This design was run with a modified .lib file in place of the original IHP SG13G2 PDK's. Gate delays, capacitances and power were changed (see the excerpt below), so these are not the results of the original IHP SG13G2. The PDK's .lef, .gds and wire RC files are unchanged.

===== config.mk =====
export PLATFORM = ihp-sg13g2
export DESIGN_NAME = cp0_irq_unit
export DESIGN_NICKNAME = d
export VERILOG_FILES = /design/src/rtl/cp0_pkg.sv /design/src/rtl/cp0_timer.sv /design/src/rtl/cp0_irq_unit.sv
export SDC_FILE = /design/constraint.sdc
export NUM_CORES = 1
export LEC_CHECK = 0
export BUFFER_PORTS_ARGS = -buffer_cell sg13g2_buf_1
export CELL_PAD_IN_SITES_DETAIL_PLACEMENT = 1
export CELL_PAD_IN_SITES_GLOBAL_PLACEMENT = 1
export CORE_AREA = 18 18 141 144
export CTS_CLUSTER_DIAMETER = 100
export DETAILED_ROUTE_END_ITERATION = 8
export DIE_AREA = 0 0 159 162
export GPL_ROUTABILITY_DRIVEN = 0
export HOLD_SLACK_MARGIN = 0.03
export LIB_FILES = /design/modified/sg13g2_stdcell_typ_1p20V_25C.lib
export PLACE_DENSITY_LB_ADDON = 0.3
export SLEW_MARGIN = 20
export SYNTH_ARGS = -nofsm -noshare
export SYNTH_HDL_FRONTEND = slang
export SYNTH_SLANG_ARGS = --single-unit

===== constraint.sdc =====
create_clock -name clk -period 3.69 [get_ports clk]
set_input_delay 0.369 -clock clk [delete_from_list [all_inputs] [get_ports clk]]
set_output_delay 0.369 -clock clk [all_outputs]
set_load 0.01 [all_outputs]

===== src/rtl/cp0_pkg.sv =====
// Shared CP0 definitions: register indices, Status/Cause field positions, ExcCodes and write-priority select.
package cp0_pkg;

    localparam logic [4:0] REG_COUNT   = 5'd9;
    localparam logic [4:0] REG_COMPARE = 5'd11;
    localparam logic [4:0] REG_STATUS  = 5'd12;
    localparam logic [4:0] REG_CAUSE   = 5'd13;
    localparam logic [4:0] REG_EPC     = 5'd14;

    localparam int STATUS_IE    = 0;
    localparam int STATUS_EXL   = 1;
    localparam int STATUS_IM_LO = 8;
    localparam int STATUS_IM_HI = 15;
    localparam int CAUSE_EXC_LO = 2;
    localparam int CAUSE_EXC_HI = 6;
    localparam int TIMER_IP_BIT = 7;

    localparam logic [4:0] EXC_INT     = 5'd0;
    localparam logic [4:0] EXC_SYSCALL = 5'd8;
    localparam logic [4:0] EXC_BREAK   = 5'd9;
    localparam logic [4:0] EXC_TRAP    = 5'd13;

    typedef enum logic [1:0] {
        WR_NONE,
        WR_EXCEPTION,
        WR_ERET,
        WR_MTC0
    } cp0_wr_sel_e;

    // Only one source may update CP0 state per cycle; the lower-priority ones are dropped.
    function automatic cp0_wr_sel_e wr_select(input logic exception, input logic eret, input logic mtc0);
        if (exception)
            return WR_EXCEPTION;
        else if (eret)
            return WR_ERET;
        else if (mtc0)
            return WR_MTC0;
        else
            return WR_NONE;
    endfunction

endpackage


===== src/rtl/cp0_timer.sv =====
// CP0 Count/Compare timer with sticky match flag; only instantiated when CP0_TIMER_EN is defined.
module cp0_timer
    import cp0_pkg::*;
#(
    parameter int DATA_W = 32
) (
    input  logic              clk,
    input  logic              rst,
    input  logic              wr_en,
    input  logic [4:0]        wr_addr,
    input  logic [DATA_W-1:0] wdata,
    output logic [DATA_W-1:0] count,
    output logic [DATA_W-1:0] compare,
    output logic              timer_pend
);

    // Writing Compare acknowledges the pending tick, even if the old match would have set it.
    always_ff @(posedge clk or posedge rst) begin
        if (rst) begin
            count      <= '0;
            compare    <= '1;
            timer_pend <= 1'b0;
        end else begin
            count <= (wr_en && wr_addr == REG_COUNT) ? wdata : count + 1'b1;
            if (wr_en && wr_addr == REG_COMPARE) begin
                compare    <= wdata;
                timer_pend <= 1'b0;
            end else if (count == compare) begin
                timer_pend <= 1'b1;
            end
        end
    end

endmodule


===== src/rtl/cp0_irq_unit.sv =====
// Coprocessor 0: Status/Cause/EPC, vectored exception entry and maskable interrupts (DATA_W >= 16).
// Define CP0_TIMER_EN to add the Count/Compare timer on IP[7].
module cp0_irq_unit
    import cp0_pkg::*;
#(
    parameter int                NUM_IRQ    = 6,
    parameter int                DATA_W     = 32,
    parameter logic [DATA_W-1:0] EXC_VECTOR = 'h0000_4180
) (
    input  logic               clk,
    input  logic               rst,
    input  logic               mfc0,
    input  logic               mtc0,
    input  logic [4:0]         rd_addr,
    input  logic [DATA_W-1:0]  wdata,
    input  logic [DATA_W-1:0]  pc,
    input  logic               exception,
    input  logic [4:0]         exc_code,
    input  logic               eret,
    input  logic [NUM_IRQ-1:0] irq,
    output logic [DATA_W-1:0]  rdata,
    output logic [DATA_W-1:0]  status,
    output logic [DATA_W-1:0]  exc_addr,
    output logic               exc_redirect,
    output logic               int_req
);

    cp0_wr_sel_e        wr_sel;
    logic               ie;
    logic               exl;
    logic [7:0]         im;
    logic [4:0]         exc_code_q;
    logic [DATA_W-1:0]  epc;
    logic [NUM_IRQ-1:0] irq_q;
    logic [7:0]         ip_full;
    logic [DATA_W-1:0]  cause;

`ifdef CP0_TIMER_EN
    logic [DATA_W-1:0] count;
    logic [DATA_W-1:0] compare;
    logic              timer_pend;

    cp0_timer #(.DATA_W(DATA_W)) u_timer (
        .clk        (clk),
        .rst        (rst),
        .wr_en      (wr_sel == WR_MTC0),
        .wr_addr    (rd_addr),
        .wdata      (wdata),
        .count      (count),
        .compare    (compare),
        .timer_pend (timer_pend)
    );
`endif

    assign wr_sel = wr_select(exception, eret, mtc0);

    // A nested exception (EXL already set) must keep the EPC of the first one.
    always_ff @(posedge clk or posedge rst) begin
        if (rst) begin
            ie         <= 1'b0;
            exl        <= 1'b0;
            im         <= '0;
            exc_code_q <= '0;
            epc        <= '0;
            irq_q      <= '0;
        end else begin
            irq_q <= irq;
            case (wr_sel)
                WR_EXCEPTION: begin
                    exc_code_q <= exc_code;
                    exl        <= 1'b1;
                    if (!exl)
                        epc <= pc;
                end
                WR_ERET: exl <= 1'b0;
                WR_MTC0: begin
                    case (rd_addr)
                        REG_STATUS: begin
                            ie  <= wdata[STATUS_IE];
                            exl <= wdata[STATUS_EXL];
                            im  <= wdata[STATUS_IM_HI:STATUS_IM_LO];
                        end
                        REG_CAUSE: exc_code_q <= wdata[CAUSE_EXC_HI:CAUSE_EXC_LO];
                        REG_EPC:   epc <= wdata;
                        default:   ;
                    endcase
                end
                default: ;
            endcase
        end
    end

    always_comb begin
        ip_full              = '0;
        ip_full[NUM_IRQ-1:0] = irq_q;
`ifdef CP0_TIMER_EN
        ip_full[TIMER_IP_BIT] = ip_full[TIMER_IP_BIT] | timer_pend;
`endif
    end

    assign status = {{(DATA_W-16){1'b0}}, im, 6'b0, exl, ie};
    assign cause  = {{(DATA_W-16){1'b0}}, ip_full, 1'b0, exc_code_q, 2'b0};

    always_comb begin
        rdata = '0;
        if (mfc0) begin
            case (rd_addr)
                REG_STATUS:  rdata = status;
                REG_CAUSE:   rdata = cause;
                REG_EPC:     rdata = epc;
`ifdef CP0_TIMER_EN
                REG_COUNT:   rdata = count;
                REG_COMPARE: rdata = compare;
`endif
                default:     rdata = '0;
            endcase
        end
    end

    assign int_req      = ie & ~exl & (|(ip_full & im));
    assign exc_redirect = exception | eret;
    assign exc_addr     = (wr_sel == WR_ERET) ? epc : EXC_VECTOR;

endmodule

===== ihp-sg13g2_excerpts/config.mk =====
# Some lines of ihp-sg13g2/config.mk
# The design's config.mk overrides what is set with ?=.
export DONT_USE_CELLS += \
sg13g2_lgcp_1 \
sg13g2_sighold \
sg13g2_slgcp_1 \
sg13g2_dfrbp_2
export MIN_ROUTING_LAYER    ?= Metal2
export MAX_ROUTING_LAYER    ?= Metal5

===== ihp-sg13g2_excerpts/tech.lef =====
# Some lines of ihp-sg13g2/lef/sg13g2_tech.lef
LAYER Metal2
  TYPE ROUTING ;
  DIRECTION VERTICAL ;
  PITCH 0.48 ;
  WIDTH 0.20 ;
END Metal2
LAYER Metal3
  TYPE ROUTING ;
  DIRECTION HORIZONTAL ;
  PITCH 0.42 ;
  WIDTH 0.20 ;
END Metal3
LAYER Metal4
  TYPE ROUTING ;
  DIRECTION VERTICAL ;
  PITCH 0.48 ;
  WIDTH 0.20 ;
END Metal4
LAYER Metal5
  TYPE ROUTING ;
  DIRECTION HORIZONTAL ;
  PITCH 0.42 ;
  WIDTH 0.20 ;
END Metal5
# Some lines of ihp-sg13g2/lef/sg13g2_stdcell.lef
SITE CoreSite
  CLASS CORE ;
  SIZE 0.48 BY 3.78 ;
END CoreSite

===== ihp-sg13g2_excerpts/setRC.tcl =====
# Some lines of ihp-sg13g2/setRC.tcl
# kohm/um and pF/um, for estimates until the routed wires are extracted.
set_layer_rc -layer Metal2 -resistance 2.53519E-03 -capacitance 1.69121E-04
set_layer_rc -layer Metal3 -resistance 1.54329E-03 -capacitance 1.82832E-04
set_layer_rc -layer Metal4 -resistance 6.31424E-04 -capacitance 1.66454E-04
set_layer_rc -layer Metal5 -resistance 6.84051E-04 -capacitance 8.57431E-05
set_wire_rc -signal -resistance 2.07259E-03 -capacitance 1.73072E-04
set_wire_rc -clock -resistance 2.48603E-03 -capacitance 1.44812E-04

===== ihp-sg13g2_excerpts/modified/cells.lib =====
/* modified .lib: these are not the original PDK's values */
/* An excerpt, not the whole library; the values are the modified ones that the flow read. It holds,
   for a selection of cell families, the type with the most total area after synthesis of the first
   run. Some cells of the worst setup path after synthesis of the first run are included. Delay
   tables are given for some arcs of that path, cut to the rows and columns near its slews and
   loads. Of an arc's conditions, only those that set its delay on the path are kept. Further tables
   are examples, with their first few index points only. Everything else is left out. */
/* /design/modified/sg13g2_stdcell_typ_1p20V_25C.lib (modified) */
library (sg13g2_stdcell_typ_1p20V_25C) {
  delay_model : table_lookup;
  capacitive_load_unit (1,pf);
  leakage_power_unit : "1pW";
  time_unit : "1ns";
  voltage_unit : "1V";
  nom_voltage : 1.2;
  power_lut_template (POWER_7x7ds1) {
    variable_1 : input_transition_time;
    variable_2 : total_output_net_capacitance;
  }
  lu_table_template (TIMING_DELAY_7x7ds1) {
    variable_1 : input_net_transition;
    variable_2 : total_output_net_capacitance;
  }
  power_lut_template (passive_POWER_7x1ds1) {
    variable_1 : input_transition_time;
  }
  cell (sg13g2_a21oi_1) {
    area : 9.072;
    cell_leakage_power : 73.2653;
    pin (Y) {
      direction : "output";
      function : "!((A1*A2)+B1)";
    }
    pin (A1) {
      direction : "input";
      capacitance : 0.00370712;
    }
    pin (A2) {
      direction : "input";
      capacitance : 0.00375087;
    }
    pin (B1) {
      direction : "input";
      capacitance : 0.0035403;
    }
  }
  cell (sg13g2_a22oi_1) {
    area : 10.8486;
    pin (Y) {
      direction : "output";
      function : "!((A1*A2)+(B1*B2))";
      timing () {
        related_pin : "A2";
        timing_sense : negative_unate;
        timing_type : combinational;
        when : "(A1 * B1)";
        cell_fall (TIMING_DELAY_7x7ds1) {
          index_1 ("0.0186, 0.0966");
          index_2 ("0.001, 0.0234");
          values ( \
            "0.0517691, 0.153387", \
            "0.0840711, 0.193332" \
          );
        }
      }
    }
    pin (A1) {
      direction : "input";
      capacitance : 0.00381744;
    }
    pin (A2) {
      direction : "input";
      capacitance : 0.0038077;
    }
    pin (B1) {
      direction : "input";
      capacitance : 0.00373658;
    }
    pin (B2) {
      direction : "input";
      capacitance : 0.00370893;
    }
  }
  cell (sg13g2_and2_1) {
    area : 9.072;
    cell_leakage_power : 169.26;
    pin (X) {
      direction : "output";
      function : "(A*B)";
    }
    pin (A) {
      direction : "input";
      capacitance : 0.00264426;
    }
    pin (B) {
      direction : "input";
      capacitance : 0.00263756;
    }
  }
  cell (sg13g2_and3_1) {
    area : 12.7008;
    pin (X) {
      direction : "output";
      function : "(A*B*C)";
      timing () {
        related_pin : "C";
        timing_sense : positive_unate;
        timing_type : combinational;
        cell_rise (TIMING_DELAY_7x7ds1) {
          index_1 ("0.0186, 0.0966");
          index_2 ("0.001, 0.0234");
          values ( \
            "0.142093, 0.246087", \
            "0.18216, 0.287055" \
          );
        }
      }
    }
    pin (A) {
      direction : "input";
      capacitance : 0.00263715;
    }
    pin (B) {
      direction : "input";
      capacitance : 0.00261499;
    }
    pin (C) {
      direction : "input";
      capacitance : 0.00262338;
    }
  }
  cell (sg13g2_and3_2) {
    area : 12.7008;
    pin (X) {
      direction : "output";
      function : "(A*B*C)";
      timing () {
        related_pin : "C";
        timing_sense : positive_unate;
        timing_type : combinational;
        cell_rise (TIMING_DELAY_7x7ds1) {
          index_1 ("0.0186, 0.0966");
          index_2 ("0.001, 0.0468");
          values ( \
            "0.172515, 0.295211", \
            "0.213946, 0.337024" \
          );
        }
      }
    }
    pin (A) {
      direction : "input";
      capacitance : 0.00265664;
    }
    pin (B) {
      direction : "input";
      capacitance : 0.00262492;
    }
    pin (C) {
      direction : "input";
      capacitance : 0.00262895;
    }
  }
  cell (sg13g2_buf_1) {
    area : 7.2576;
    cell_leakage_power : 70.6029;
    pin (X) {
      direction : "output";
      function : "A";
      timing () {
        related_pin : "A";
        timing_sense : positive_unate;
        timing_type : combinational;
        cell_rise (TIMING_DELAY_7x7ds1) {
          index_1 ("0.0186, 0.0966");
          index_2 ("0.001, 0.0234");
          values ( \
            "0.0402577, 0.0934052", \
            "0.0672092, 0.120875" \
          );
        }
      }
    }
    pin (A) {
      direction : "input";
      capacitance : 0.00258026;
    }
  }
  cell (sg13g2_buf_2) {
    area : 9.072;
    pin (X) {
      direction : "output";
      function : "A";
      timing () {
        related_pin : "A";
        timing_sense : positive_unate;
        timing_type : combinational;
        cell_rise (TIMING_DELAY_7x7ds1) {
          index_1 ("0.0186, 0.0966, 0.174");
          index_2 ("0.001, 0.0468");
          values ( \
            "0.0454153, 0.102224", \
            "0.0757418, 0.133426", \
            "0.0953637, 0.154247" \
          );
        }
      }
    }
    pin (A) {
      direction : "input";
      capacitance : 0.00298596;
    }
  }
  cell (sg13g2_dfrbpq_1) {
    area : 48.9888;
    cell_leakage_power : 311.415;
    pin (Q) {
      direction : "output";
      function : "IQ";
      timing () {
        related_pin : "CLK";
        timing_sense : non_unate;
        timing_type : rising_edge;
        cell_rise (TIMING_DELAY_7x7ds1) {
          index_1 ("0.0186, 0.0966, 0.174");
          index_2 ("0.001, 0.0234, 0.039");
          values ( \
            "0.212584, 0.301316, 0.360226", \
            "0.263681, 0.353195, 0.412262", \
            "0.298591, 0.38794, 0.446993" \
          );
        }
      }
    }
    pin (CLK) {
      direction : "input";
      capacitance : 0.00371137;
      internal_power () {
        rise_power (passive_POWER_7x1ds1) {
          index_1 ("0.0186, 0.0966");
          values ( \
            "0.00972118, 0.00938124" \
          );
        }
      }
    }
    pin (D) {
      direction : "input";
      capacitance : 0.00190229;
    }
    pin (RESET_B) {
      direction : "input";
      capacitance : 0.00681612;
    }
    ff (IQ,IQN) {
      clear : "RESET_B'";
      clocked_on : "CLK";
      next_state : "D";
    }
  }
  cell (sg13g2_inv_1) {
    area : 5.4432;
    cell_leakage_power : 59.853;
    pin (Y) {
      direction : "output";
      function : "!(A)";
      timing () {
        related_pin : "A";
        timing_sense : negative_unate;
        timing_type : combinational;
        cell_rise (TIMING_DELAY_7x7ds1) {
          index_1 ("0.0186, 0.0966");
          index_2 ("0.001, 0.0234, 0.039");
          values ( \
            "0.0172743, 0.0713134, 0.107635", \
            "0.0334601, 0.106998, 0.144767" \
          );
        }
      }
    }
    pin (A) {
      direction : "input";
      capacitance : 0.00332624;
    }
  }
  cell (sg13g2_mux2_1) {
    area : 18.144;
    cell_leakage_power : 234.022;
    pin (X) {
      direction : "output";
      function : "(!S*A0)+(S*A1)";
      timing () {
        related_pin : "A0";
        timing_sense : positive_unate;
        timing_type : combinational;
        cell_rise (TIMING_DELAY_7x7ds1) {
          index_1 ("0.0186, 0.0966, 0.174");
          index_2 ("0.001, 0.0234, 0.039");
          values ( \
            "0.0894269, 0.169364, 0.21961", \
            "0.129626, 0.209939, 0.260294", \
            "0.156981, 0.238305, 0.288822" \
          );
        }
      }
      internal_power () {
        related_pin : "S";
        rise_power (POWER_7x7ds1) {
          index_1 ("0.0186, 0.0966");
          index_2 ("0.001, 0.0234, 0.039");
          values ( \
            "0.00789679, 0.00822791, 0.00825184", \
            "0.00781732, 0.00813166, 0.00818246" \
          );
        }
      }
    }
    pin (A0) {
      direction : "input";
      capacitance : 0.00305861;
    }
    pin (A1) {
      direction : "input";
      capacitance : 0.00317307;
    }
    pin (S) {
      direction : "input";
      capacitance : 0.00555534;
    }
  }
  cell (sg13g2_nand2_1) {
    area : 7.2576;
    cell_leakage_power : 71.4961;
    pin (Y) {
      direction : "output";
      function : "!(A*B)";
      timing () {
        related_pin : "A";
        timing_sense : negative_unate;
        timing_type : combinational;
        cell_rise (TIMING_DELAY_7x7ds1) {
          index_1 ("0.0186, 0.0966, 0.174");
          index_2 ("0.001, 0.0234, 0.039");
          values ( \
            "0.0279431, 0.106838, 0.160018", \
            "0.0537579, 0.159301, 0.214378", \
            "0.0666405, 0.200869, 0.262524" \
          );
        }
      }
    }
    pin (A) {
      direction : "input";
      capacitance : 0.00328996;
    }
    pin (B) {
      direction : "input";
      capacitance : 0.00339506;
    }
  }
  cell (sg13g2_nor3_1) {
    area : 9.072;
    cell_leakage_power : 110.298;
    pin (Y) {
      direction : "output";
      function : "!(A+B+C)";
      timing () {
        related_pin : "A";
        timing_sense : negative_unate;
        timing_type : combinational;
        cell_rise (TIMING_DELAY_7x7ds1) {
          index_1 ("0.0186, 0.0966");
          index_2 ("0.001, 0.0234, 0.039");
          values ( \
            "0.0752313, 0.27009, 0.403899", \
            "0.100293, 0.296924, 0.431153" \
          );
        }
      }
    }
    pin (A) {
      direction : "input";
      capacitance : 0.0036734;
    }
    pin (B) {
      direction : "input";
      capacitance : 0.00368716;
    }
    pin (C) {
      direction : "input";
      capacitance : 0.00353649;
    }
  }
  cell (sg13g2_o21ai_1) {
    area : 9.072;
    cell_leakage_power : 154.501;
    pin (Y) {
      direction : "output";
      function : "!((A1+A2)*B1)";
      timing () {
        related_pin : "B1";
        timing_sense : negative_unate;
        timing_type : combinational;
        when : "(!A1 * A2)";
        cell_rise (TIMING_DELAY_7x7ds1) {
          index_1 ("0.0186, 0.0966, 0.174");
          index_2 ("0.001, 0.0234, 0.039");
          values ( \
            "0.0343368, 0.136061, 0.204558", \
            "0.0654895, 0.192905, 0.262892", \
            "0.0818911, 0.24032, 0.316039" \
          );
        }
      }
      internal_power () {
        related_pin : "B1";
        rise_power (POWER_7x7ds1) {
          index_1 ("0.0186, 0.0966");
          index_2 ("0.001, 0.0234, 0.039");
          values ( \
            "0.000932116, 0.00121478, 0.00121058", \
            "0.000847703, 0.00108487, 0.00110632" \
          );
        }
      }
    }
    pin (A1) {
      direction : "input";
      capacitance : 0.00401214;
    }
    pin (A2) {
      direction : "input";
      capacitance : 0.00397531;
    }
    pin (B1) {
      direction : "input";
      capacitance : 0.00381946;
    }
  }
  cell (sg13g2_or2_1) {
    area : 9.072;
    cell_leakage_power : 89.6181;
    pin (X) {
      direction : "output";
      function : "(A+B)";
      timing () {
        related_pin : "A";
        timing_sense : positive_unate;
        timing_type : combinational;
        cell_rise (TIMING_DELAY_7x7ds1) {
          index_1 ("0.0186, 0.0966, 0.174");
          index_2 ("0.001, 0.0234, 0.039");
          values ( \
            "0.0445297, 0.0966494, 0.130961", \
            "0.073889, 0.126422, 0.160776", \
            "0.0928226, 0.146043, 0.180364" \
          );
        }
      }
    }
    pin (A) {
      direction : "input";
      capacitance : 0.00239469;
    }
    pin (B) {
      direction : "input";
      capacitance : 0.00222821;
    }
  }
  cell (sg13g2_tielo) {
    area : 7.2576;
    cell_leakage_power : 37.6012;
    pin (L_LO) {
      direction : "output";
      function : "0";
    }
  }
}

Results with the modified .lib:
Word level (Yosys, flattened, before mapping)
Cells that the tools add are included.
- bits of input ports: 86
- logic and storage cells: 41
- flip-flop bits (word level): 53
- output and inout port bits: 98
- reductions and logical operators: 7
- bitwise logic cells: 5
- mux-type cells: 13
- equality and inequality tests: 10
- operators by type and width (cell ; count):
    $mux W32 ; 4
    $pmux W32 S3 ; 1
    $pmux W32 S2 ; 1
    $eq A5 B4 Y1 const B ; 3
    $pmux W5 S2 ; 1
    $and A6 B8 Y8 ; 1
    $ne A2 B2 Y1 const B ; 4
    $reduce_or A8 Y1 ; 1
    $mux W2 ; 3
    $reduce_and A2 Y1 ; 3
    $mux W5 ; 1
    $eq A2 B2 Y1 const B ; 2
    $pmux W1 S3 ; 1
    $reduce_and A3 Y1 ; 1
    $reduce_bool A3 Y1 ; 1
    $and A1 B1 Y1 ; 2
    $eq A2 B1 Y1 const B ; 1
    $reduce_bool A2 Y1 ; 1
    $mux W1 ; 1
    $not A1 Y1 ; 1
    $or A1 B1 Y1 ; 1

Depth between registers and ports, before layout
Gate-level depths: netlist of the first run.
- word-level depth: 6
- depth in mapped cells: 7

Worst setup path before layout of the first run
Ideal clock, no wire load.
- path type: input to output
- from: input rd_addr[1]
- to: output rdata[10]
- required time: 3.321 ns
- slack: 2.207 ns
- buffers on the path: 2
- cell stages on the path: 6
- arrival time: 1.114 ns
- cell sequence: and3_2 > and3_1 > buf_1 > buf_2 > a22oi_1 > o21ai_1
- word-level cells in the longest chain between the ends: 3
- elaborated cells between the ends (all ways): 5
- RTL lines (element ; RTL line ; text):
    start: declaration ; cp0_irq_unit.sv:14 ; input logic [4:0] rd_addr,
    $eq A5 B4 Y1 ; cp0_irq_unit.sv:107 ; case (rd_addr)
    $pmux W32 S3 (*) ; cp0_irq_unit.sv:107 ;
    $mux W32 (*) ; cp0_irq_unit.sv:106 ; if (mfc0) begin
    end: declaration ; cp0_irq_unit.sv:21 ; output logic [DATA_W-1:0] rdata,
Mark *: on every way between the ends. The rest lies on a longest branch, timed or not.

Final worst setup path of the first run
- from: input rd_addr[0]
- to: output rdata[22]
Same word-level chain as after synthesis.

Cells and area after synthesis of the first run, for the excerpt's cell types
- instances and area (cell ; count ; area of all instances (um^2)):
    dfrbpq_1 ; 53 ; 2596.4
    mux2_1 ; 20 ; 362.9
    o21ai_1 ; 37 ; 335.7
    a21oi_1 ; 33 ; 299.4
    nor3_1 ; 32 ; 290.3
    or2_1 ; 32 ; 290.3
    inv_1 ; 52 ; 283.0
    buf_1 ; 36 ; 261.3
    a22oi_1 ; 17 ; 184.4
    and2_1 ; 18 ; 163.3
    buf_2 ; 8 ; 72.6
    nand2_1 ; 5 ; 36.3
    and3_1 ; 1 ; 12.7
    and3_2 ; 1 ; 12.7
    tielo ; 1 ; 7.3
    types not in the excerpt (12) ; 20 ; 244.9
    total ; 366 ; 5453.4

Slew, load and delay along the worst setup path after synthesis of the first run
Ideal clock, no wire load.
- path type: input to output
- arrival at the input port: 0.3690 ns
- arcs (cell ; timing arc ; edges ; slew at the input (ns) ; load capacitance (pF) ; cell delay (ns) ; output arrival (ns)):
    and3_2 ; C to X ; rise to rise ; 0.0000 ; 0.0098 ; 0.1862 ; 0.5552
    and3_1 ; C to X ; rise to rise ; 0.0643 ; 0.0026 ; 0.1731 ; 0.7283
    buf_1 ; A to X ; rise to rise ; 0.0456 ; 0.0126 ; 0.0771 ; 0.8054
    buf_2 ; A to X ; rise to rise ; 0.0496 ; 0.0387 ; 0.1045 ; 0.9099
    a22oi_1 ; A2 to Y ; rise to fall ; 0.0719 ; 0.0037 ; 0.0868 ; 0.9967
    o21ai_1 ; B1 to Y ; fall to rise ; 0.0995 ; 0.0100 ; 0.1178 ; 1.1144
- arrival time: 1.1144 ns
- required time: 3.3210 ns
- slack: 2.2066 ns

Results with the modified .lib:
==> parameters.txt, run 1 <==
Parameter                              Value

Drt
  Total vias in the final route    2996
  Vias/cell    5.46
  Total Wirelength    16.1 mm
  Wire per inst    29.3 um
  Post-route DRC violation count    0
  Number of DRC markers in iteration 0    159
  Remaining antenna violation count after routing    0
  Router iterations before antenna repair    4

Cells and area
  Signed area change from the synthesized netlist to the final layout    25.1%
  Most common cell after layout, fill and taps aside    sg13g2_buf_1
  Post-layout instance count excluding filler cells    549
  Core occupancy in the finished layout    0.447
  Area of all sequential standard cells    2600 sq um
  Final nets    634
  Share of cells above drive strength 1    0.0291
  Commonest cells after routing, fill and taps aside    sg13g2_buf_1 (198), sg13g2_dfrbpq_1 (53), sg13g2_inv_1 (52), sg13g2_o21ai_1 (37), sg13g2_a21oi_1 (33)
  Total inserted antenna cells    0
  Multi-input gate area    2180 sq um
  Fillers    1155

GRT
  Vias in the first global route    3343
  Global-route wire length before repair    24.4 mm
  GR Util Metal2    0.221
  Antenna violations before repair    0
  Metal3 layer usage reported by global route    0.126
  Metal4 Usage GRT    0.00304
  Sum of overflow across all layers after global routing    0
  Total global-route track usage    0.0843
  Maximum number of pins on one net before global-route repair    9
  GR peak layer    Metal2

Clock tree
  Number of setup buffers added after CTS    0
  Cts bufs inserted    9
  Cell chosen for the clock root    sg13g2_buf_4
  Clock tree buffer depth    2
  Post-cts resize count    0
  Clock-pin slew on the worst setup and hold paths    50 ps
  TritonCTS Sinks    53
  CTS tree    built
  Clock insertion delay at the later pin of the skew report    190 ps
  Max H-tree Level    3
  Hold Buf Count CTS    0

Placement
  Setup slack after placement    1610 ps
  HPWL after DPL    13.9 mm
  Input/output buffers    161
  Post-Place Cells    537

STA
  Worst slew margin relative to its limit    0.822
  Highest clock rate    485 MHz
  RSZ-0062 raised after global routing    false
  Slew at the pin with the worst max-slew slack    445 ps
  Final setup fails    0
  Post-route clock period utilization    0.558
  Hold violation count in the final report    0
  Post-layout worst setup margin    1630 ps
  Final critical path time including I/O delays and setup    2060 ps
  Final Slew Violations    0
  Pins over their fanout limit    0
  Setup tns final    0 ps
  Max Clock Skew    4.59 ps

Logic synthesis
  Fraction of the yosys area taken by sequential cells    0.476
  Count of state elements after synthesis    53
  Instance count of the mapped netlist    366
  Summed instance area of the synthesized netlist    5450 sq um
  Mean post-synth cell area    14.9 sq um
  Warning count from the yosys run    1
  Count of unique library cells instantiated by Yosys    27

Setup path
  Critical R2R Capture    epc[11]$_DFFE_PP0P_
  Critical path capture point type    primary output
  Category of the worst setup path launch point    input port
  Peak fanout along the critical path    8
  Critical path origin    rd_addr[0]
  Critical path's slowest cell    sg13g2_and3_1
  Worst endpoint data arrival time    1690 ps
  Worst reg2reg path depth    5
  Start of the worst register-to-register path    exl$_DFFE_PP0P_
  Setup crit end    rdata[22]
  Worst-path cell chain    buf_1 -> nor2_1 -> and3_1 -> buf_1 -> buf_1 -> buf_1 -> and2_1 -> buf_1
  Required time of the critical path    3320 ps
  Delay of the slowest cell on the worst path    350 ps
  Reg-to-reg slack, setup    2250 ps
  Type of the worst setup path    in -> out
  Crit-path most repeated cell    sg13g2_buf_1

Hold path
  Class of the tightest hold or removal check    in -> reg
  Number of instances on the worst hold path    1

Floorplan
  Initial Utilization    0.357
  Floorplan die width    159 um
  Die extent in y    162 um
  Ports placed on the boundary    184
  Total number of placement rows    33
  Core outline area    15300 sq um
  Tapcell Cnt    0
  Overall die area    25800 sq um

Power and ir drop
  Worst vdd ir    1560 uV
  Total leakage power    0.333 uW
  Total power per unit cell area    170 nW/um^2

Status
  Run status    completed

Flow run
  Reported max-cap violation count    0
worst max-delay path: cells and delay by family:
kind	cells	cell delay (ps)
and+or+nand+nor	3	700
buffers and inverters	5	620
routing by layer:
metal   part of all wire  wire length, um  vias to the layer above
Metal4             0.022              350                        0
Metal2              0.55             8880                     1383
Metal1                 -                -                     1575
Metal3              0.43             6860                       38
Metal5                 0                0                        -
layout make-up:
cell class / count / share of cell area
multi-input combinational: 212 / 0.319
clock buffer: 12 / 0.0255
sequential: 53 / 0.380
timing repair buffer: 198 / 0.211
inverter: 52 / 0.0415
tie: 22 / 0.0234
cells in the mapped netlist:
master / number / area share
sg13g2_nand3_1: 1 / 0.0017
sg13g2_buf_1: 36 / 0.048
sg13g2_inv_1: 52 / 0.052
sg13g2_a221oi_1: 1 / 0.0027
sg13g2_buf_4: 4 / 0.011
sg13g2_o21ai_1: 37 / 0.062
sg13g2_nand2b_2: 1 / 0.0027
sg13g2_nand4_1: 2 / 0.0040
sg13g2_mux2_1: 20 / 0.067
sg13g2_a21oi_1: 33 / 0.055
sg13g2_buf_2: 8 / 0.013
sg13g2_nand2b_1: 1 / 0.0017
sg13g2_nand2_1: 5 / 0.0067
sg13g2_tielo: 1 / 0.0013
sg13g2_and3_2: 1 / 0.0023
sg13g2_nor4_1: 1 / 0.0020
sg13g2_a21o_1: 1 / 0.0023
sg13g2_nor2_1: 4 / 0.0053
sg13g2_nor2b_1: 1 / 0.0017
sg13g2_and3_1: 1 / 0.0023
sg13g2_dfrbpq_1: 53 / 0.48
sg13g2_nand3b_1: 1 / 0.0023
sg13g2_and2_1: 18 / 0.030
sg13g2_nor4_2: 2 / 0.0080
sg13g2_nor3_1: 32 / 0.053
sg13g2_or2_1: 32 / 0.053
sg13g2_a22oi_1: 17 / 0.034
power by group:
group | switching (uW) | total, uW | internal [uW]
sequential | 30.4 | 775 | 745
clock | 149 | 229 | 79.2
combinational | 109 | 155 | 46.3
total | 289 | 1160 | 870
worst min path at each step:
| stage | start | slack (ps) | to |
|---|---|---|---|
| 6_report | irq[4] | 260 | irq_q[4]$_DFF_PP0_ |
| 3_5_place_dp | epc[7]$_DFFE_PP0P_ | 380 | epc[7]$_DFFE_PP0P_ |
| 3_3_place_gp | epc[18]$_DFFE_PP0P_ | 370 | epc[18]$_DFFE_PP0P_ |
| 5_1_grt | irq[3] | 230 | irq_q[3]$_DFF_PP0_ |
| 4_1_cts | irq[1] | 250 | irq_q[1]$_DFF_PP0_ |
| 2_1_floorplan | epc[7]$_DFFE_PP0P_ | 360 | epc[7]$_DFFE_PP0P_ |
registers in the layout (all words and copies together) (netlist names):
signal,cells
epc,32
exl,1
irq_q,6
exc_code_q,5
ie,1
im,8
cell families after synthesis:
logic type / count (synthesis) / synth area share
AOI/OAI and AO/OA: 89 / 0.155
buffers and inverters: 100 / 0.124
DFF: 53 / 0.476
muxes: 20 / 0.0665
other: 1 / 0.00133
and+or+nand+nor: 103 / 0.177
metrics by stage:
step	cell area (sq um)	hold WS [ps]	total power (uW)
after floorplan	5610	356	871
after global placement	6650	370	933
after detailed placement	6650	376	940
after CTS	6830	245	1170
after global routing	6830	228	1220
final	6830	256	1160
Note: power is estimated with default switching activity, not from simulation.
==> inputs of run 2 (changes only) <==
Settings changed: CORE_AREA 18 18 141 144 to 18 18 146 149, DIE_AREA 0 0 159 162 to 0 0 164 167.
Clock period 3.69 ns to 2.15 ns, I/O delays scaled along.
Results with the modified .lib:
==> run 2 against run 1 <==
- cell area increased by 0.40%
- via count decreased by 1.6%
- clock-buffer cell count unchanged
- sequential power increased by 72%
- critical path type unchanged
==> parameters.txt, run 2 (synthesized netlist as in run 1, its figures left out) <==
Parameter                              Value

STA
  Post-route clock period utilization    0.791
  Final setup fails    0 (unchanged)
  Post-layout worst setup margin    449 ps (-1180 ps)
  Pins over their fanout limit    0 (unchanged)
  Final critical path time including I/O delays and setup    1700 ps
  Hold violation count in the final report    0 (unchanged)
  Final Slew Violations    0 (unchanged)
  Highest clock rate    588 MHz
  Worst slew margin relative to its limit    0.817 (-0.00552)
  Setup tns final    0 ps (unchanged)
  Slew at the pin with the worst max-slew slack    459 ps (+13.8 ps)
  Max Clock Skew    3.09 ps (-1.49 ps)
  RSZ-0062 raised after global routing    false

GRT
  Maximum number of pins on one net before global-route repair    9 (unchanged)
  Global-route wire length before repair    24.2 mm (-0.74%)
  Total global-route track usage    0.0789 (-0.00539)
  Antenna violations before repair    0 (unchanged)
  Vias in the first global route    3302 (-1.2%)
  Sum of overflow across all layers after global routing    0 (unchanged)

Power and ir drop
  Total power per unit cell area    289 nW/um^2 (+70%)
  Worst vdd ir    1930 uV (+23%)
  Total leakage power    0.376 uW (+13%)
  Overall power of the completed layout    1980 uW (+71%)

Clock tree
  Cts bufs inserted    9 (unchanged)
  CTS tree    built
  TritonCTS Sinks    53 (unchanged)
  Max H-tree Level    3 (unchanged)
  Clock insertion delay at the later pin of the skew report    190 ps (about the same)
  Post-cts resize count    0 (unchanged)
  Cell chosen for the clock root    sg13g2_buf_4
  Number of setup buffers added after CTS    0 (unchanged)
  Hold Buf Count CTS    0 (unchanged)
  Clock tree buffer depth    2 (unchanged)
  Clock-pin slew on the worst setup and hold paths    40 ps (about the same)

Floorplan
  Die extent in y    167 um (+3.1%)
  Overall die area    27400 sq um (+6.3%)
  Total number of placement rows    34 (+3.0%)
  Floorplan die width    164 um (+3.1%)
  Ports placed on the boundary    184 (unchanged)
  Core outline area    16400 sq um (+7.5%)
  Initial Utilization    0.332 (-0.0248)
  Tapcell Cnt    0 (unchanged)

Setup path
  Start of the worst register-to-register path    exl$_DFFE_PP0P_
  Required time of the critical path    1930 ps (-1390 ps)
  Critical R2R Capture    epc[19]$_DFFE_PP0P_
  Reg-to-reg slack, setup    680 ps (-1570 ps)
  Category of the worst setup path launch point    input port
  Type of the worst setup path    in -> out
  Critical path's slowest cell    sg13g2_nor4_2
  Delay of the slowest cell on the worst path    460 ps (+110 ps)
  Crit-path most repeated cell    sg13g2_buf_1
  Buffers and inverters on the worst path    2 (-3)
  Top cell family by delay on the critical path    simple AND/OR/NAND/NOR gates
  Worst-path cell chain    buf_1 -> nand3b_1 -> nor4_2 -> a22oi_1 -> o21ai_1 -> buf_1
  Peak fanout along the critical path    7 (-1)
  Critical path capture point type    primary output
  Worst endpoint data arrival time    1490 ps (-200 ps)
  Worst reg2reg path depth    8 (+3)

Hold path
  Number of instances on the worst hold path    1 (unchanged)
  Worst Hold Endpoint    irq_q[3]$_DFF_PP0_
  Class of the tightest hold or removal check    in -> reg
  Startpoint of the lowest-slack hold path    irq[3]

Drt
  Total Wirelength    16.1 mm (+0.21%)
  Post-route DRC violation count    0 (unchanged)
  Number of DRC markers in iteration 0    108 (-32%)
  Router iterations before antenna repair    4 (unchanged)
  Remaining antenna violation count after routing    0 (unchanged)
  Wire per inst    29.2 um (-0.33%)
  Total vias in the final route    2947 (-1.6%)
  Vias/cell    5.34 (-2.2%)

Cells and area
  Max FFs per register    32 (unchanged)
  Total inserted antenna cells    0 (unchanged)
  Share of cells above drive strength 1    0.0344 (+0.00528)
  Commonest cells after routing, fill and taps aside    sg13g2_buf_1 (198), sg13g2_dfrbpq_1 (53), sg13g2_inv_1 (52), sg13g2_o21ai_1 (37), sg13g2_a21oi_1 (33)
  Area of all placed cells without fillers    6850 sq um (+0.40%)
  Signed area change from the synthesized netlist to the final layout    25.6%
  Fillers    1258 (+8.9%)
  Most common cell after layout, fill and taps aside    sg13g2_buf_1
  Register with the most flip-flops    epc
  Final nets    637 (+0.47%)
  Core occupancy in the finished layout    0.418 (-0.0294)
  Largest registers in the final layout    epc x32, im x8, irq_q x6

Placement
  Cell area after placement    6680 sq um (+0.41%)
  HPWL after DPL    14.0 mm (+0.89%)
  Input/output buffers    161 (unchanged)
  Setup slack after placement    455 ps (-1160 ps)

Flow run
  Reported max-cap violation count    0 (unchanged)

Status
  Run status    completed
-- run 2: cell types whose count changed in the layout (fill, tap and decap cells not counted), sizes merged --
cell,delta
buf,+3
-- run 2: power by group --
part / switching (uW) / internal, uW
Sequential: 47.2 / 1280
Combinational: 187 / 79.8
Clock: 254 / 136
-- run 2: worst max path at each step --
| stage | from | slack [ps] | depth (start not counted) | end |
|---|---|---|---|---|
| floorplan | rst | 540 | 1 | epc[0]$_DFFE_PP0P_ |
| global placement | rd_addr[1] | 500 | 6 | rdata[10] |
| detailed placement | rd_addr[1] | 450 | 6 | rdata[13] |
| CTS | rd_addr[1] | 450 | 6 | rdata[10] |
| global route | rd_addr[1] | 310 | 6 | rdata[10] |
| finish | rd_addr[1] | 450 | 6 | rdata[13] |
-- run 2: area by class of cell --
type | count | area, sq um | share of cell area
Clock buffer | 12 | 174 | 0.0254
Inverter | 52 | 283 | 0.0413
Multi-Input combinational cell | 212 | 2180 | 0.317
Sequential cell | 53 | 2600 | 0.379
Tie cell | 22 | 160 | 0.0233
Timing Repair Buffer | 201 | 1460 | 0.214
-- run 2: metal layers --
layer / global-route usage / wire (um) / vias up / part of all wire
Metal1: - / - / 1585 / -
Metal2: 0.193 / 8600 / 1344 / 0.53
Metal4: 0 / 105 / 0 / 0.0065
Metal3: 0.129 / 7410 / 18 / 0.46
Metal5: 0 / 0 / - / 0
-- run 2: through the flow --
stage / cells / hold slack [ps]
2_1_floorplan: 387 / 259
3_3_place_gp: 540 / 305
3_5_place_dp: 540 / 304
4_1_cts: 552 / 88.7
5_1_grt: 552 / 70.2
6_report: 552 / 102
==> inputs of run 3 (changes only) <==
Settings changed: CORE_AREA 18 18 146 149 to 18 18 152 155, DIE_AREA 0 0 164 167 to 0 0 170 173.
Clock period 2.15 ns to 1.4 ns, I/O delays scaled along.
Results with the modified .lib:
==> run 3 against run 2 <==
- critical path depth grew 2
- cell area grew 3.4%
- clock-buffer cell count is the same
- critical endpoint is now rdata[6]
- largest cell class unchanged
- highest routed layer unchanged
==> parameters.txt, run 3 (synthesized netlist as in run 1, its figures left out) <==
Parameter                              Value

STA
  Final Slew Violations    0 (unchanged)
  WHS    160 ps (+57.8 ps)
  Hold violation count in the final report    0 (unchanged)
  Highest clock rate    769 MHz
  Setup tns final    0 ps (unchanged)
  Worst slew margin relative to its limit    0.902 (+0.0848)
  RSZ-0062 raised after global routing    false
  Pins over their fanout limit    0 (unchanged)
  Max Clock Skew    4.71 ps (+1.61 ps)
  Slew at the pin with the worst max-slew slack    247 ps (-213 ps)
  Final setup fails    0 (unchanged)
  Post-route clock period utilization    0.928
  Final critical path time including I/O delays and setup    1300 ps

Power and ir drop
  Total power per unit cell area    435 nW/um^2 (+50%)
  Total leakage power    0.443 uW (+18%)
  Worst vdd ir    3750 uV (+95%)
  Overall power of the completed layout    3080 uW (+55%)

Cells and area
  Final nets    653 (+2.5%)
  Commonest cells after routing, fill and taps aside    sg13g2_buf_1 (202), sg13g2_dfrbpq_1 (53), sg13g2_inv_1 (51), sg13g2_o21ai_1 (37), sg13g2_a21oi_1 (33)
  Signed area change from the synthesized netlist to the final layout    29.9%
  Register with the most flip-flops    epc
  Multi-input gate area    2180 sq um (+0.17%)
  Max FFs per register    32 (unchanged)
  Total inserted antenna cells    0 (unchanged)
  Share of cells above drive strength 1    0.0475 (+0.0131)
  Fillers    1382 (+9.9%)
  Largest registers in the final layout    epc x32, im x8, irq_q x6
  Most common cell after layout, fill and taps aside    sg13g2_buf_1
  Area of all sequential standard cells    2600 sq um (unchanged)

Drt
  Router iterations before antenna repair    4 (unchanged)
  Wire per inst    30.8 um (+5.5%)
  Total vias in the final route    3117 (+5.8%)
  Post-route DRC violation count    0 (unchanged)
  Number of DRC markers in iteration 0    131 (+21%)
  Total Wirelength    17.5 mm (+8.5%)
  Vias/cell    5.49 (+2.8%)
  Remaining antenna violation count after routing    0 (unchanged)

Clock tree
  Clock insertion delay at the later pin of the skew report    190 ps (about the same)
  Max H-tree Level    3 (unchanged)
  CTS tree    built
  Cts bufs inserted    9 (unchanged)
  Clock-pin slew on the worst setup and hold paths    50 ps (about the same)
  TritonCTS Sinks    53 (unchanged)
  Clock tree buffer depth    2 (unchanged)
  Number of setup buffers added after CTS    0 (unchanged)
  Cell chosen for the clock root    sg13g2_buf_4

Hold path
  Class of the tightest hold or removal check    in -> reg

Setup path
  Category of the worst setup path launch point    input port
  Buffers and inverters on the worst path    5 (+3)
  Reg-to-reg slack, setup    160 ps (-520 ps)
  Critical path capture point type    primary output
  Crit-path most repeated cell    sg13g2_buf_1
  Top cell family by delay on the critical path    buffers and inverters
  Peak fanout along the critical path    8 (+1)
  Type of the worst setup path    in -> out
  Required time of the critical path    1260 ps (-670 ps)
  Delay of the slowest cell on the worst path    230 ps (-230 ps)
  Worst-path cell chain    buf_1 -> and3_2 -> and3_1 -> buf_1 -> buf_1 -> a22oi_1 -> inv_1 -> buf_1
  Worst endpoint data arrival time    1160 ps (-330 ps)
  Critical path's slowest cell    sg13g2_and3_2

Floorplan
  Tapcell Cnt    0 (unchanged)
  Overall die area    29400 sq um (+7.4%)
  Die extent in y    173 um (+3.6%)
  Core outline area    18200 sq um (+11%)
  Initial Utilization    0.300 (-0.0320)
  Total number of placement rows    36 (+5.9%)
  Ports placed on the boundary    184 (unchanged)
  Floorplan die width    170 um (+3.7%)

GRT
  Vias in the first global route    3420 (+3.6%)
  Total global-route track usage    0.0804 (+0.00148)
  Sum of overflow across all layers after global routing    0 (unchanged)
  Global-route wire length before repair    26.0 mm (+7.4%)
  Antenna violations before repair    0 (unchanged)
  Maximum number of pins on one net before global-route repair    9 (unchanged)

Placement
  Input/output buffers    161 (unchanged)
  HPWL after DPL    15.0 mm (+7.3%)

Status
  Run status    completed

Flow run
  Reported max-cap violation count    0 (unchanged)
run 3: path summary, 6_finish.rpt:
| path | start | endpoint | cells after the start |
|---|---|---|---|
| worst max-delay path | rd_addr[3] | rdata[6] | 8 |
| min in group asynchronous | rst | im[6]$_DFFE_PP0P_ | 2 |
| worst max register to register | exl$_DFFE_PP0P_ | epc[31]$_DFFE_PP0P_ | 6 |
| max in group asynchronous | rst | epc[27]$_DFFE_PP0P_ | 4 |
| worst min register to register | epc[15]$_DFFE_PP0P_ | epc[15]$_DFFE_PP0P_ | 2 |
| worst min-delay path | exc_code[2] | exc_code_q[2]$_DFFE_PP0P_ | 2 |
run 3: final cells by class:
| cell class | count | area share |
|---|---|---|
| Sequential cell | 53 | 0.366 |
| Tie cell | 22 | 0.0225 |
| Timing Repair Buffer | 217 | 0.239 |
| Clock buffer | 12 | 0.0246 |
| Inverter | 52 | 0.0402 |
| Multi-Input combinational cell | 212 | 0.308 |
run 3: where the power goes:
part | switching [uW] | total (uW) | internal [uW]
Sequential | 79.4 | 2040 | 1960
Combinational | 301 | 436 | 135
Clock | 396 | 605 | 209
run 3: per-stage QoR:
step	std cells	area [sq um]	utilization	setup slack, ps
floorplan	387	5610	-	264
global route	568	7090	0.390	2.49
CTS	568	7080	0.390	83.3
detailed placement	550	6810	0.375	11.0
global placement	550	6810	0.375	80.6
finish	568	7090	0.390	100
run 3: worst reg2reg max path: cells and delay by family (launching register included):
| kind | cells | stage delay, ps |
|---|---|---|
| flip-flops | 1 | 350 |
| AND/OR/NAND/NOR | 2 | 250 |
| buffers and inverters | 2 | 290 |
| AO/OA/AOI/OAI | 2 | 170 |
run 3: per-layer routing:
layer	wire, um	vias up	share of wire	track usage
Metal2	9340	1440	0.53	0.207
Metal3	7700	57	0.44	0.122
Metal5	0	-	0	0
Metal4	450	0	0.026	0.00151
Metal1	-	1620	-	-
run 3: repair_timing:
action                                 4_1_cts  5_1_grt
hold buffers                                 6        0
endpoints found under the hold margin        6        0
resized for setup                            0        1
setup endpoints to repair                    0        5
